==> src/rtl/timer_pkg.sv <==
// ----------------------------------------------------------------------------
// timer_pkg
// Shared constants for the compare-timer interrupt controller: register word
// addresses, CTRL / STATUS bit positions and the controller state encoding.
// ----------------------------------------------------------------------------
package timer_pkg;

    // Register word addresses (value on the A select lines)
    localparam logic [1:0] ADDR_CTRL   = 2'd0;
    localparam logic [1:0] ADDR_CMP    = 2'd1;
    localparam logic [1:0] ADDR_PERIOD = 2'd2;
    localparam logic [1:0] ADDR_STATUS = 2'd3;

    // CTRL bit positions
    localparam int CTRL_EN       = 0;
    localparam int CTRL_PERIODIC = 1;
    localparam int CTRL_IE       = 2;

    // STATUS bit positions (state occupies bits 3:2)
    localparam int STAT_PEND = 0;
    localparam int STAT_OVR  = 1;

    // Controller state, readable through STATUS[3:2]
    typedef enum logic [1:0] {
        ST_IDLE    = 2'd0,
        ST_ARMED   = 2'd1,
        ST_EXPIRED = 2'd2
    } state_e;

endpackage : timer_pkg

==> src/rtl/timer_irq_ctrl_if.sv <==
// ----------------------------------------------------------------------------
// timer_irq_ctrl_if
// Simple register bus between a core (master) and the timer interrupt
// controller (slave).
//   A  : register word select (CTRL / CMP / PERIOD / STATUS)
//   WD : write data
//   WE : write strobe for the register selected by A
//   RD : combinational read data of the register selected by A
// ----------------------------------------------------------------------------
interface timer_irq_ctrl_if;

    logic [1:0]  A;
    logic [31:0] WD;
    logic        WE;
    logic [31:0] RD;

    modport master (output A, output WD, output WE, input  RD);
    modport slave  (input  A, input  WD, input  WE, output RD);

endinterface : timer_irq_ctrl_if

==> src/rtl/timer_cmp_match.sv <==
// ----------------------------------------------------------------------------
// timer_cmp_match
// Detects a compare match once per timer step: the timer must equal the
// compare value AND differ from its value sampled on the previous clock, so
// a prescaled timer that holds a value for many cycles yields one match.
// Ports:
//   clk, rst_n : clock, asynchronous active-low reset
//   i_timer    : current free-running timer count
//   i_cmp      : compare value
//   o_match    : combinational match indication for this cycle
// ----------------------------------------------------------------------------
module timer_cmp_match (
    input  logic        clk,
    input  logic        rst_n,
    input  logic [31:0] i_timer,
    input  logic [31:0] i_cmp,
    output logic        o_match
);

    logic [31:0] r_prev;

    // Reset value 0 means the first sample after reset only matches when it
    // is non-zero and equal to the compare value.
    always_ff @(posedge clk or negedge rst_n) begin
        if (!rst_n) begin
            r_prev <= '0;
        end else begin
            // NOTE: non-blocking assignment for all clocked state so every
            // register samples pre-edge values regardless of block ordering.
            r_prev <= i_timer;
        end
    end

    assign o_match = (i_timer == i_cmp) && (i_timer != r_prev);

endmodule : timer_cmp_match

==> src/rtl/timer_irq_ctrl.sv <==
// ----------------------------------------------------------------------------
// timer_irq_ctrl
// Compare-timer interrupt controller. Watches an external free-running timer,
// raises PEND on a compare match while ARMED, optionally reloads CMP by
// PERIOD (periodic mode) and drives a registered level interrupt.
// Ports:
//   clk, rst_n : clock, asynchronous active-low reset
//   bus        : register bus slave (A, WD, WE in; RD out)
//   timer_val  : current count of the free-running timer peripheral
//   irq        : registered PEND & IE
// Registers: CTRL{IE,PERIODIC,EN}, CMP, PERIOD, STATUS{state,OVR,PEND}
// ----------------------------------------------------------------------------
module timer_irq_ctrl
    import timer_pkg::*;
#(
    parameter logic [31:0] RESET_CMP = 32'hFFFF_FFFF
) (
    input  logic              clk,
    input  logic              rst_n,
    timer_irq_ctrl_if.slave   bus,
    input  logic [31:0]       timer_val,
    output logic              irq
);

    logic [2:0]  r_ctrl;
    logic [31:0] r_cmp;
    logic [31:0] r_period;
    logic        r_pend;
    logic        r_ovr;
    logic        r_irq;
    state_e      r_state;
    state_e      w_state_nxt;

    logic w_wr_ctrl;
    logic w_wr_cmp;
    logic w_wr_period;
    logic w_wr_status;
    logic w_match_raw;
    logic w_armed;
    logic w_hit;

    assign w_wr_ctrl   = bus.WE && (bus.A == ADDR_CTRL);
    assign w_wr_cmp    = bus.WE && (bus.A == ADDR_CMP);
    assign w_wr_period = bus.WE && (bus.A == ADDR_PERIOD);
    assign w_wr_status = bus.WE && (bus.A == ADDR_STATUS);

    timer_cmp_match u_match (
        .clk     (clk),
        .rst_n   (rst_n),
        .i_timer (timer_val),
        .i_cmp   (r_cmp),
        .o_match (w_match_raw)
    );

    // A match only counts while ARMED, and a simultaneous CMP write wins.
    assign w_hit = w_match_raw && w_armed && !w_wr_cmp;

    // ---------------- FSM: state register ----------------
    always_ff @(posedge clk or negedge rst_n) begin
        if (!rst_n) begin
            r_state <= ST_IDLE;
        end else begin
            r_state <= w_state_nxt;
        end
    end

    // ---------------- FSM: next state ----------------
    always_comb begin
        // NOTE: default assignment first so no path leaves the signal
        // unassigned, which would otherwise infer a latch.
        w_state_nxt = r_state;
        if (w_wr_ctrl && !bus.WD[CTRL_EN]) begin
            w_state_nxt = ST_IDLE;
        end else begin
            case (r_state)
                ST_IDLE: begin
                    if (r_ctrl[CTRL_EN]) w_state_nxt = ST_ARMED;
                end
                ST_ARMED: begin
                    if (w_hit && !r_ctrl[CTRL_PERIODIC]) w_state_nxt = ST_EXPIRED;
                end
                ST_EXPIRED: begin
                    if (w_wr_cmp && r_ctrl[CTRL_EN]) w_state_nxt = ST_ARMED;
                end
                default: w_state_nxt = ST_IDLE;
            endcase
        end
    end

    // ---------------- FSM: outputs ----------------
    always_comb begin
        w_armed = 1'b0;
        case (r_state)
            ST_ARMED: w_armed = 1'b1;
            default:  w_armed = 1'b0;
        endcase
    end

    // ---------------- Registers ----------------
    always_ff @(posedge clk or negedge rst_n) begin
        if (!rst_n) begin
            r_ctrl   <= '0;
            r_cmp    <= RESET_CMP;
            r_period <= '0;
            r_pend   <= 1'b0;
            r_ovr    <= 1'b0;
            r_irq    <= 1'b0;
        end else begin
            if (w_wr_ctrl)   r_ctrl   <= bus.WD[2:0];
            if (w_wr_period) r_period <= bus.WD;

            if (w_wr_cmp) begin
                r_cmp <= bus.WD;
            end else if (w_hit && r_ctrl[CTRL_PERIODIC]) begin
                r_cmp <= r_cmp + r_period;
            end

            // Set wins over write-1-clear.
            if (w_hit) begin
                r_pend <= 1'b1;
            end else if (w_wr_status && bus.WD[STAT_PEND]) begin
                r_pend <= 1'b0;
            end

            if (w_hit && r_pend) begin
                r_ovr <= 1'b1;
            end else if (w_wr_status && bus.WD[STAT_OVR]) begin
                r_ovr <= 1'b0;
            end

            r_irq <= r_pend && r_ctrl[CTRL_IE];
        end
    end

    assign irq = r_irq;

    // ---------------- Read mux ----------------
    always_comb begin
        bus.RD = '0;
        case (bus.A)
            ADDR_CTRL:   bus.RD = {29'd0, r_ctrl};
            ADDR_CMP:    bus.RD = r_cmp;
            ADDR_PERIOD: bus.RD = r_period;
            ADDR_STATUS: bus.RD = {28'd0, r_state, r_ovr, r_pend};
            default:     bus.RD = '0;
        endcase
    end

endmodule : timer_irq_ctrl

==> src/flat_wrapper.sv <==
// flat-port wrapper written by rule: the top's interface ports become plain ports
module timer_irq_ctrl_flat import timer_pkg::*;
#(
    parameter logic [31:0] RESET_CMP = 32'hFFFF_FFFF
)
  (clk, rst_n, timer_val, irq, bus_A, bus_WD, bus_WE, bus_RD);
  timer_irq_ctrl_if bus_i ();
  input  logic clk;
  input  logic rst_n;
  input  logic [31:0] timer_val;
  output logic irq;
  input wire logic [$bits(bus_i.A)-1:0] bus_A;
  input wire logic [$bits(bus_i.WD)-1:0] bus_WD;
  input wire logic [$bits(bus_i.WE)-1:0] bus_WE;
  output wire logic [$bits(bus_i.RD)-1:0] bus_RD;
  assign bus_i.A = bus_A;
  assign bus_i.WD = bus_WD;
  assign bus_i.WE = bus_WE;
  assign bus_RD = bus_i.RD;
  timer_irq_ctrl #(.RESET_CMP(RESET_CMP)) u_core (.clk(clk), .rst_n(rst_n), .bus(bus_i), .timer_val(timer_val), .irq(irq));
endmodule
==> config.mk <==
export PLATFORM = asap7
export DESIGN_NAME = timer_irq_ctrl_flat
export DESIGN_NICKNAME = d
export VERILOG_FILES = /design/src/rtl/timer_pkg.sv /design/src/rtl/timer_irq_ctrl_if.sv /design/src/rtl/timer_cmp_match.sv /design/src/rtl/timer_irq_ctrl.sv /design/src/flat_wrapper.sv
export SDC_FILE = /design/constraint.sdc
export NUM_CORES = 1
export LEC_CHECK = 0
export ABC_AREA = 1
export ABC_CLOCK_PERIOD_IN_PS = 1235
export BUFFER_PORTS_ARGS = -buffer_cell BUFx2_ASAP7_75t_R
export CAP_MARGIN = 20
export CORE_ASPECT_RATIO = 1.5
export CORE_MARGIN = 0.5
export CORE_UTILIZATION = 45
export CORNER = WC
export CTS_CLUSTER_SIZE = 14
export DETAILED_ROUTE_END_ITERATION = 6
export GPL_ROUTABILITY_DRIVEN = 0
export PLACE_DENSITY_LB_ADDON = 0.3
export SETUP_SLACK_MARGIN = 2.0
export SKIP_CTS_REPAIR_TIMING = 1
export SYNTH_ARGS = -nofsm -noshare
export SYNTH_HDL_FRONTEND = slang
export SYNTH_SLANG_ARGS = --single-unit
==> constraint.sdc <==
# times in ps, capacitances in fF
create_clock -name clk -period 1235 [get_ports clk]
set_input_delay 61.75 -clock clk [delete_from_list [all_inputs] [get_ports clk]]
set_output_delay 61.75 -clock clk [all_outputs]
set_load 2 [all_outputs]
==> flow_summary.json, run 1 <==
{
  "fp.dieH_um": 24.44,
  "dp_hpwl_um": 3223,
  "gr-total-overflow": 0,
  "final_common_cell": "NOR2x1",
  "ys_ff_latch": 104,
  "synth_area_leaders": "DFFASRHQNx1 24%, NOR2x1 12%, NAND2x1 11%, XOR2x2 6.4%, AOI21x1 5.3%",
  "wl_m4_um": 222,
  "syn_avg_cell_area_um2": 0.1233,
  "remaining_drc_errors": 0,
  "fin_worst_hold_slack_ps": 6.188,
  "maxSlewHeadroom": 0.3092,
  "worst_setup_path_start_kind": "flop",
  "reg2reg_slack_ps": 588,
  "max_cap_violations": 0,
  "holdPathEnd": "u_core.u_match.r_prev[2]",
  "fmax_ghz": 1.547,
  "seq_area_frac_synth": 0.2391,
  "clkSlewWorstSetupHoldPaths_ps": 29,
  "syn_inst": 1337,
  "tns_ps": 0,
  "power_density_nw_per_um2": 2508,
  "finish.utilization": 0.4975,
  "r2r-start": "u_core.r_cmp[14]",
  "grt_use_total": 0.1162,
  "irDropWorstVdd_mv": 0.9173,
  "min_period_ps": 646.6,
  "wire_per_inst_um": 2.282,
  "h-tree-depth": 3,
  "dieArea_um2": 406.5,
  "io_pins": 102,
  "coreArea_um2": 361.1,
  "p_leak_nw": 1599,
  "yosys.area.top_type_share": 0.2391,
  "critPathMaxFanout": 37,
  "finalWirelength_um": 3865,
  "layout-drive-gt1-share": 0.2562,
  "numClockSinks": 104,
  "synth_ff_type": "DFFASRHQNx1",
  "hp-class": "input pin to flop",
  "diodes": 0,
  "synth.cell_area_um2": 164.9,
  "die_w_um": 16.63,
  "synth_cell_types": 40,
  "io_buffer_count": 101,
  "worstRegToRegCells": 11,
  "required_ps": 1287,
  "rsz0062_at_grt": "false",
  "final_cell_mix": "230 x NOR2x1, 198 x NAND2x1, 148 x INVx1, 137 x BUFx2",
  "finalSetupViolCount": 0,
  "hold_violations": 0,
  "worstHoldStart": "timer_val[2]",
  "root_buffer": "BUFx8",
  "m3WireLength_um": 2273,
  "area_growth_pct": 8.958,
  "ctsLongestPathBuffers": 2,
  "grt_first_pass_wirelength_um": 5788,
  "crit_arrival_ps": 698,
  "cts_buffers": 9,
  "rows": 86,
  "cts_tree": "built",
  "outcome": "finished, final reports clean",
  "first_global_vias": 10852,
  "holdPathStages": 1,
  "initial_core_util": 0.4566,
  "drtIter0Drc": 155,
  "slew_violations": 0,
  "end_kind": "flop",
  "r2r-end": "u_core.r_cmp[23]",
  "path_class": "flop to flop",
  "synth_async_sr_flop_share": 1.000,
  "min_period_over_period": 0.5236,
  "ys_warn_count": 1,
  "clk_latency_ps": 84,
  "grt_max_degree": 66,
  "ant_nets": 0,
  "worst_pin_slew_ps": 221.1,
  "dr.pass1.iters": 6,
  "wirelength_m2_um": 1273,
  "synth_top_cell_by_area": "DFFASRHQNx1",
  "drt-vias-per-instance": 6.826,
  "via_count": 11563,
  "skew_ps": 6.164,
  "num-nets-final": 1589
}
[cell type report]
class | instances | area [µm²]
inverter | 159 | 7.130
timing repair buffer | 140 | 10.37
clock inverter | 2 | 0.1604
tap | 172 | 5.016
tie | 104 | 4.549
sequential | 104 | 39.42
fill | 2045 | 181.5
multi-input combinational | 1001 | 110.9
clock buffer | 12 | 2.129
[synthesized netlist by cell type (all sizes together) (33+ instances only)]
library cell,n
DFFASRHQN,104
NAND2,228
XNOR2,58
AOI21,75
AO22,33
NOR2,243
BUF,72
OAI21,74
AO21,54
XOR2,69
INV,159
AND3,33
[per-layer routing]
| layer | vias up | share of wire | GRT usage |
|---|---|---|---|
| M1 | 4466 | - | - |
| M2 | 6504 | 0.33 | 0.2245 |
| M3 | 515 | 0.59 | 0.2850 |
| M4 | 78 | 0.057 | 0.01587 |
| M5 | 0 | 0.025 | 0.02786 |
| M6 | 0 | 0 | 0 |
| M7 | - | 0 | 0 |
[worst max path at each step]
stage                                  start          endpoint  slack (ps)  cells after the start
final                       u_core.r_cmp[14]  u_core.r_cmp[23]         588                     11
after global placement              bus_A[0]  u_core.r_cmp[23]         611                     12
after detailed placement            bus_A[0]  u_core.r_cmp[23]         598                     12
after floorplan           u_core.r_period[0]  u_core.r_cmp[22]         734                     12
after global routing        u_core.r_cmp[14]  u_core.r_cmp[25]         565                     11
after CTS                   u_core.r_cmp[14]  u_core.r_cmp[23]         610                     11
[stage by stage]
step                      std cells  worst slack (ps)  cell area, µm²  power, mW
final                          1694             588.4           179.7     0.4506
after global routing           1694             564.8           179.7     0.4678
after CTS                      1662             610.2           177.3     0.4499
after detailed placement       1648             597.7           175.0     0.3957
after global placement         1648             610.8           175.0     0.3938
after floorplan                1440             734.5           169.4     0.3656
[state kept, by name, indices dropped and copies added, names as in the netlist]
name                   count
u_core.r_cmp              32
u_core.r_period           32
u_core.u_match.r_prev     32
u_core.r_ctrl              3
u_core.r_state             2
u_core.irq                 1
u_core.r_ovr               1
u_core.r_pend              1
[where the power goes]
part | switching, mW | total, mW | internal (mW) | leakage, nW
Clock | 0.0271 | 0.0540 | 0.0269 | 43.0
Sequential | 0.0336 | 0.116 | 0.0825 | 245
Combinational | 0.155 | 0.280 | 0.124 | 1310
[cells by family (layout without fill, tap and decap cells)]
| kind of cell | count (synthesis) | after routing | synth area share |
|---|---|---|---|
| AOI/OAI and AO/OA | 271 | 271 | 0.1884 |
| xor gates and xnor gates | 127 | 127 | 0.1242 |
| adders and majority gates | 22 | 22 | 0.01795 |
| DFF | 104 | 104 | 0.2391 |
| and+or+nand+nor | 581 | 581 | 0.3419 |
| other | 1 | 104 | 0.0002653 |
| buffers and inverters | 231 | 313 | 0.08816 |
[worst max-delay path, cell delays in order (launching register included)]
cell,delay [ps]
DFFASRHQNx1,142
INVx1,65
OAI21x1,43
NOR2x1,29
NAND2x1,22
NOR2x1,20
NAND3x1,31
NOR3x1,38
AOI21x1,23
BUFx5,95
AOI21x1,48
NAND2x2,23
No activity file was read; power rests on OpenSTA's default activity.
==> inputs of run 2 (changes only) <==
--- a/config.mk
+++ b/config.mk
@@ -6,7 +6,7 @@
 export NUM_CORES = 1
 export LEC_CHECK = 0
 export ABC_AREA = 1
-export ABC_CLOCK_PERIOD_IN_PS = 1235
+export ABC_CLOCK_PERIOD_IN_PS = 630
 export BUFFER_PORTS_ARGS = -buffer_cell BUFx2_ASAP7_75t_R
 export CAP_MARGIN = 20
 export CORE_ASPECT_RATIO = 1.5
==> constraint.sdc (replaced) <==
# times in ps, capacitances in fF
create_clock -name clk -period 630 [get_ports clk]
set_input_delay 31.5 -clock clk [delete_from_list [all_inputs] [get_ports clk]]
set_output_delay 31.5 -clock clk [all_outputs]
set_load 2 [all_outputs]
==> flow_summary.json, run 2 (same netlist as run 1, synthesis figures left out) <==
{
  "final_common_cell": "NOR2x1",
  "maxSlewHeadroom": 0.1943,
  "fin_cells": 1785,
  "finalWirelength_um": 4005,
  "crit_chain": "NAND2x1 -> NAND2x1 -> NOR2x1 -> NAND2x1 -> NOR2x1 -> NAND3x1 -> NOR3x1 -> AOI21x1 -> BUFx6f -> AOI21x1 -> NAND2x1",
  "clk_latency_ps": 84,
  "worst_setup_path_start_kind": "flop",
  "p_sw_mw": 0.4270,
  "layout-drive-gt1-share": 0.2982,
  "remaining_drc_errors": 0,
  "slew_violations": 0,
  "p_sw_frac": 0.4721,
  "drt-vias-per-instance": 6.792,
  "die_w_um": 16.63,
  "dp_hpwl_um": 3250,
  "dr.pass1.iters": 4,
  "fmax_ghz": 1.765,
  "multi_input_area_um2": 110.9,
  "finish.utilization": 0.5169,
  "grt_max_degree": 65,
  "power_density_nw_per_um2": 4846,
  "comb_power_share": 0.623,
  "sequentialPowerShare": 0.248,
  "slowest_stage": "DFFASRHQNx1",
  "io_pins": 102,
  "clkSlewWorstSetupHoldPaths_ps": 29,
  "coreArea_um2": 361.1,
  "slowest_delay_ps": 142,
  "min_period_ps": 566.5,
  "grt_first_pass_wirelength_um": 5897,
  "cp.depth": 11,
  "cts_buffers": 9,
  "tns_ps": 0,
  "fp.dieH_um": 24.44,
  "skew_ps": 6.197,
  "critical-path-top-delay-family": "simple AND/OR/NAND/NOR gates",
  "gr-total-overflow": 0,
  "cts_tree": "built",
  "crit_buf_inv": 1,
  "intPower_mw": 0.4759,
  "end_kind": "flop",
  "reg_top3": "u_core.r_cmp: 32 flops, u_core.r_period: 32 flops, u_core.u_match.r_prev: 32 flops",
  "ctsLongestPathBuffers": 2,
  "numClockSinks": 104,
  "dp.cells": 1656,
  "worstRegToRegCells": 11,
  "ant_nets": 0,
  "root_buffer": "BUFx8",
  "dieArea_um2": 406.5,
  "max_cap_violations": 0,
  "via_count": 12124,
  "crit_top_cell": "NAND2x1",
  "h-tree-depth": 3,
  "outcome": "finished, final reports clean",
  "rsz0062_at_grt": "false",
  "required_ps": 683,
  "fill_cells": 2000,
  "rows": 86,
  "hold_violations": 0,
  "io_buffer_count": 101,
  "initial_core_util": 0.4566,
  "irDropWorstVdd_mv": 1.780,
  "seqCellArea_um2": 39.42,
  "wire_per_inst_um": 2.244,
  "hp-class": "input pin to async pin",
  "grt_use_total": 0.1192,
  "final_cell_mix": "230 x NOR2x1, 222 x BUFx2, 198 x NAND2x1, 148 x INVx1",
  "diodes": 0,
  "path_class": "flop to flop",
  "critPathMaxFanout": 24,
  "p_leak_nw": 1695,
  "first_global_vias": 10803,
  "finalSetupViolCount": 0,
  "drtIter0Drc": 133,
  "crit_arrival_ps": 620,
  "worst_pin_slew_ps": 257.8,
  "power.share.clock": 0.129,
  "area_growth_pct": 13.21,
  "min_period_over_period": 0.8992,
  "num-nets-final": 1678
}
run 2: changes by cell type in the layout (fill, tap and decap cells not counted):
cell	delta
INVx4	-1
BUFx6f	+1
BUFx3	+3
BUFx10	-1
BUFx2	+85
BUFx8	+4
run 2: metrics by stage:
step	hold WS (ps)	area, µm²	setup slack [ps]	total power [mW]
after detailed placement	52.99	175.7	71.82	0.7786
final	0.6824	186.7	63.53	0.9046
after CTS	-43.22	178.4	66.79	0.8960
after global placement	52.92	175.7	75.82	0.7749
after floorplan	-11.34	169.4	129.5	0.7153
after global routing	-0.8363	186.7	41.69	0.9395
run 2: per-layer routing:
layer  up-vias  GRT usage  routed length, µm
M7           -          0                  0
M6           0          0                  0
M5           0    0.03373                122
M4          90    0.01712                270
M3         600     0.2862               2287
M2        6787     0.2323               1324
M1        4647          -                  -
run 2: final timing paths:
check | slack, ps | endpoint | from
hold reg to reg | 91 | u_core.irq | u_core.r_pend
setup / recovery | 64 | u_core.r_cmp[19] | u_core.r_cmp[20]
setup reg to reg | 64 | u_core.r_cmp[19] | u_core.r_cmp[20]
max in group asynchronous | 438 | u_core.r_cmp[23] | rst_n
min in group clk | 6 | u_core.r_period[9] | bus_WD[9]
hold / removal | 0.7 | u_core.r_period[2] | rst_n
run 2: power by group through the flow:
stage               clock network (mW)  registers (mW)  logic (mW)
finish                           0.117           0.224       0.564
global route                     0.124           0.227       0.588
CTS                              0.118           0.224       0.554
detailed placement                   0           0.227       0.552
global placement                     0           0.226       0.549
floorplan                            0           0.187       0.528
run 2: layout make-up:
| type | instances | area share |
|---|---|---|
| clock buffers | 15 | 0.01406 |
| tie cells | 104 | 0.02437 |
| multi-input cells | 1001 | 0.5940 |
| repair buffers | 229 | 0.09092 |
| flip-flops and latches | 104 | 0.2112 |
| well taps | 172 | 0.02687 |
| inverters | 159 | 0.03819 |
| clock inverters | 1 | 0.0003905 |
run 2: worst reg2reg max path, delay by kind of cell, from the launching register on:
family                 cells  stage delay (ps)
DFF                        1              142
AOI/OAI and AO/OA          2               88
and+or+nand+nor            8              245
buffers and inverters      1               62
==> inputs of run 3 (changes only) <==
--- a/config.mk
+++ b/config.mk
@@ -21,4 +21,6 @@
 export SKIP_CTS_REPAIR_TIMING = 1
 export SYNTH_ARGS = -nofsm -noshare
 export SYNTH_HDL_FRONTEND = slang
+export SYNTH_HIERARCHICAL = 1
+export SYNTH_MINIMUM_KEEP_SIZE = 0
 export SYNTH_SLANG_ARGS = --single-unit
==> flow_summary.json, run 3 <==
{
  "critical-path-top-delay-family": "simple AND/OR/NAND/NOR gates",
  "ant_nets": 0,
  "finish.utilization": 0.5799,
  "grt_first_pass_wirelength_um": 4129,
  "p_leak_nw": 1505,
  "min_period_ps": 602.9,
  "clk_latency_ps": 105,
  "clkSlewWorstSetupHoldPaths_ps": 48,
  "gr-total-overflow": 0,
  "end_kind": "flop",
  "synth_cell_types": 29,
  "rsz0062_at_grt": "false",
  "m3WireLength_um": 1644,
  "fill_cells": 1508,
  "synth_ff_type": "DFFASRHQNx1",
  "root_buffer": "BUFx4",
  "r2r-start": "u_core/r_cmp[25]",
  "outcome": "finished, final reports clean",
  "cts_buffers": 9,
  "hp-class": "input pin to flop",
  "irDropWorstVdd_mv": 1.171,
  "crit_buf_inv": 4,
  "area_growth_pct": 27.98,
  "h-tree-depth": 3,
  "slew_violations": 0,
  "via_count": 9475,
  "worst_pin_slew_ps": 263.6,
  "wire_per_inst_um": 1.824,
  "wirelength_m2_um": 924,
  "num-nets-final": 1448,
  "fin_ws_ps": 27.14,
  "dp_hpwl_um": 2155,
  "drt-vias-per-instance": 6.181,
  "multi_input_area_um2": 76.56,
  "final_cell_mix": "341 x BUFx2, 140 x NOR2x1, 129 x INVx1, 105 x NAND2x1",
  "slowest_stage": "DFFASRHQNx1",
  "fmax_ghz": 1.659,
  "slowest_delay_ps": 111,
  "remaining_drc_errors": 0,
  "synth_async_sr_flop_share": 1.000,
  "max_cap_violations": 0,
  "crit_end": "u_core/r_cmp[1]",
  "maxSlewHeadroom": 0.1764,
  "cts_tree": "built",
  "drtIter0Drc": 135,
  "dpl_cell_area_um2": 141.8,
  "syn_avg_cell_area_um2": 0.1315,
  "synthTopCellsByCount": "140 x NOR2x1, 129 x INVx1, 105 x NAND2x1",
  "min_period_over_period": 0.9569,
  "total_power_mw": 0.5944,
  "finalSetupViolCount": 0,
  "post-synth-top-count-cell": "NOR2x1",
  "tns_ps": 0,
  "rows": 75,
  "critPathMaxFanout": 15,
  "yosys.area.top_type_share": 0.3183,
  "wl_m4_um": 171,
  "path_class": "flop to flop",
  "die_w_um": 14.55,
  "ys_warn_count": 34,
  "hold_violations": 0,
  "initial_core_util": 0.4531,
  "dieArea_um2": 310.1,
  "first_global_vias": 8255,
  "fp.dieH_um": 21.32,
  "synth.cell_area_um2": 123.9,
  "ys_ff_latch": 104,
  "seqCellArea_um2": 39.42,
  "skew_ps": 9.065,
  "crit_arrival_ps": 681,
  "ctsLongestPathBuffers": 2,
  "r2r-end": "u_core/r_cmp[1]",
  "io_buffer_count": 101,
  "power_density_nw_per_um2": 3750,
  "layout-drive-gt1-share": 0.3507,
  "syn_inst": 942,
  "grt_use_total": 0.1070,
  "required_ps": 708,
  "coreArea_um2": 273.4,
  "io_pins": 102,
  "cp.depth": 15,
  "stdcell_area_um2": 158.5,
  "synth_top_cell_by_area": "DFFASRHQNx1",
  "final_common_cell": "BUFx2",
  "crit_path_start": "u_core/r_cmp[25]",
  "numClockSinks": 104,
  "grt_max_degree": 58,
  "reg_top3": "u_core/r_cmp: 32 flops, u_core/r_period: 32 flops, u_core/u_match/r_prev: 32 flops",
  "diodes": 0,
  "worstRegToRegCells": 15,
  "finalWirelength_um": 2796,
  "dr.pass1.iters": 4,
  "reg2reg_slack_ps": 27,
  "worst_setup_path_start_kind": "flop",
  "seq_area_frac_synth": 0.3183,
  "dpl_worst_slack_ps": -19.40,
  "crit_chain": "INVx1 -> XNOR2x1 -> NAND2x1 -> NOR2x1 -> NAND2x1 -> NOR2x1 -> NAND2x1 -> NOR2x2 -> INVx1 -> OR4x1 -> NOR2x2 -> BUFx5 -> INVx5 -> NOR2x1 -> OR3x1",
  "synth_area_leaders": "DFFASRHQNx1 32%, NOR2x1 9.9%, OAI21x1 8.2%, NAND2x1 7.4%, XNOR2x1 7.3%"
}
## run 3: area by class of cell
class	instances	area share
multi-input cells	681	0.4829
inverters	130	0.03624
repair buffers	348	0.1627
well taps	150	0.02759
flip-flops and latches	104	0.2487
clock inverters	3	0.002943
clock buffers	13	0.01021
tie cells	104	0.02869
## run 3: report_power, final
group          switching (mW)  internal, mW
Sequential             0.0230         0.148
Combinational           0.180         0.151
Clock                  0.0525        0.0389
Total                   0.256         0.337
## run 3: kinds of logic (layout without fill, tap and decap cells)
family	count (synthesis)	count (layout)	share of synthesized area
AOI/OAI and AO/OA	257	257	0.2416
other	2	104	0.0007062
and+or+nand+nor	308	308	0.2198
adders and majority gates	1	1	0.001648
xor gates and xnor gates	115	115	0.1550
buffers and inverters	155	494	0.06297
DFF	104	104	0.3183
## run 3: worst min-delay path by stage
stage	from	to	slack [ps]	cells past startpoint
floorplan	rst_n	u_core/r_cmp[0]	-11	0
global placement	timer_val[27]	u_core/u_match/r_prev[27]	48	1
detailed placement	timer_val[27]	u_core/u_match/r_prev[27]	47	1
CTS	timer_val[4]	u_core/u_match/r_prev[4]	-77	1
global route	bus_WE	u_core/r_ctrl[1]	0.02	3
finish	bus_WD[15]	u_core/r_cmp[15]	6	5
## run 3: per-stage QoR
stage | std cells | hold slack, ps
2_1_floorplan | 1044 | -11.34
3_3_place_gp | 1319 | 47.93
3_5_place_dp | 1319 | 47.35
4_1_cts | 1335 | -76.66
5_1_grt | 1533 | 0.02036
6_report | 1533 | 6.154
## run 3: metal layers
metal  global-route usage  share of wire
M7                      0              0
M6                      0              0
M5                0.02529          0.020
M4                0.01973          0.061
M3                 0.2502           0.59
M2                 0.2189           0.33
## run 3: tightest hold or removal path: stages
cell and delay (ps):
BUFx2 23, BUFx2 26, BUFx2 29, AOI22x1 16, OAI21x1 13
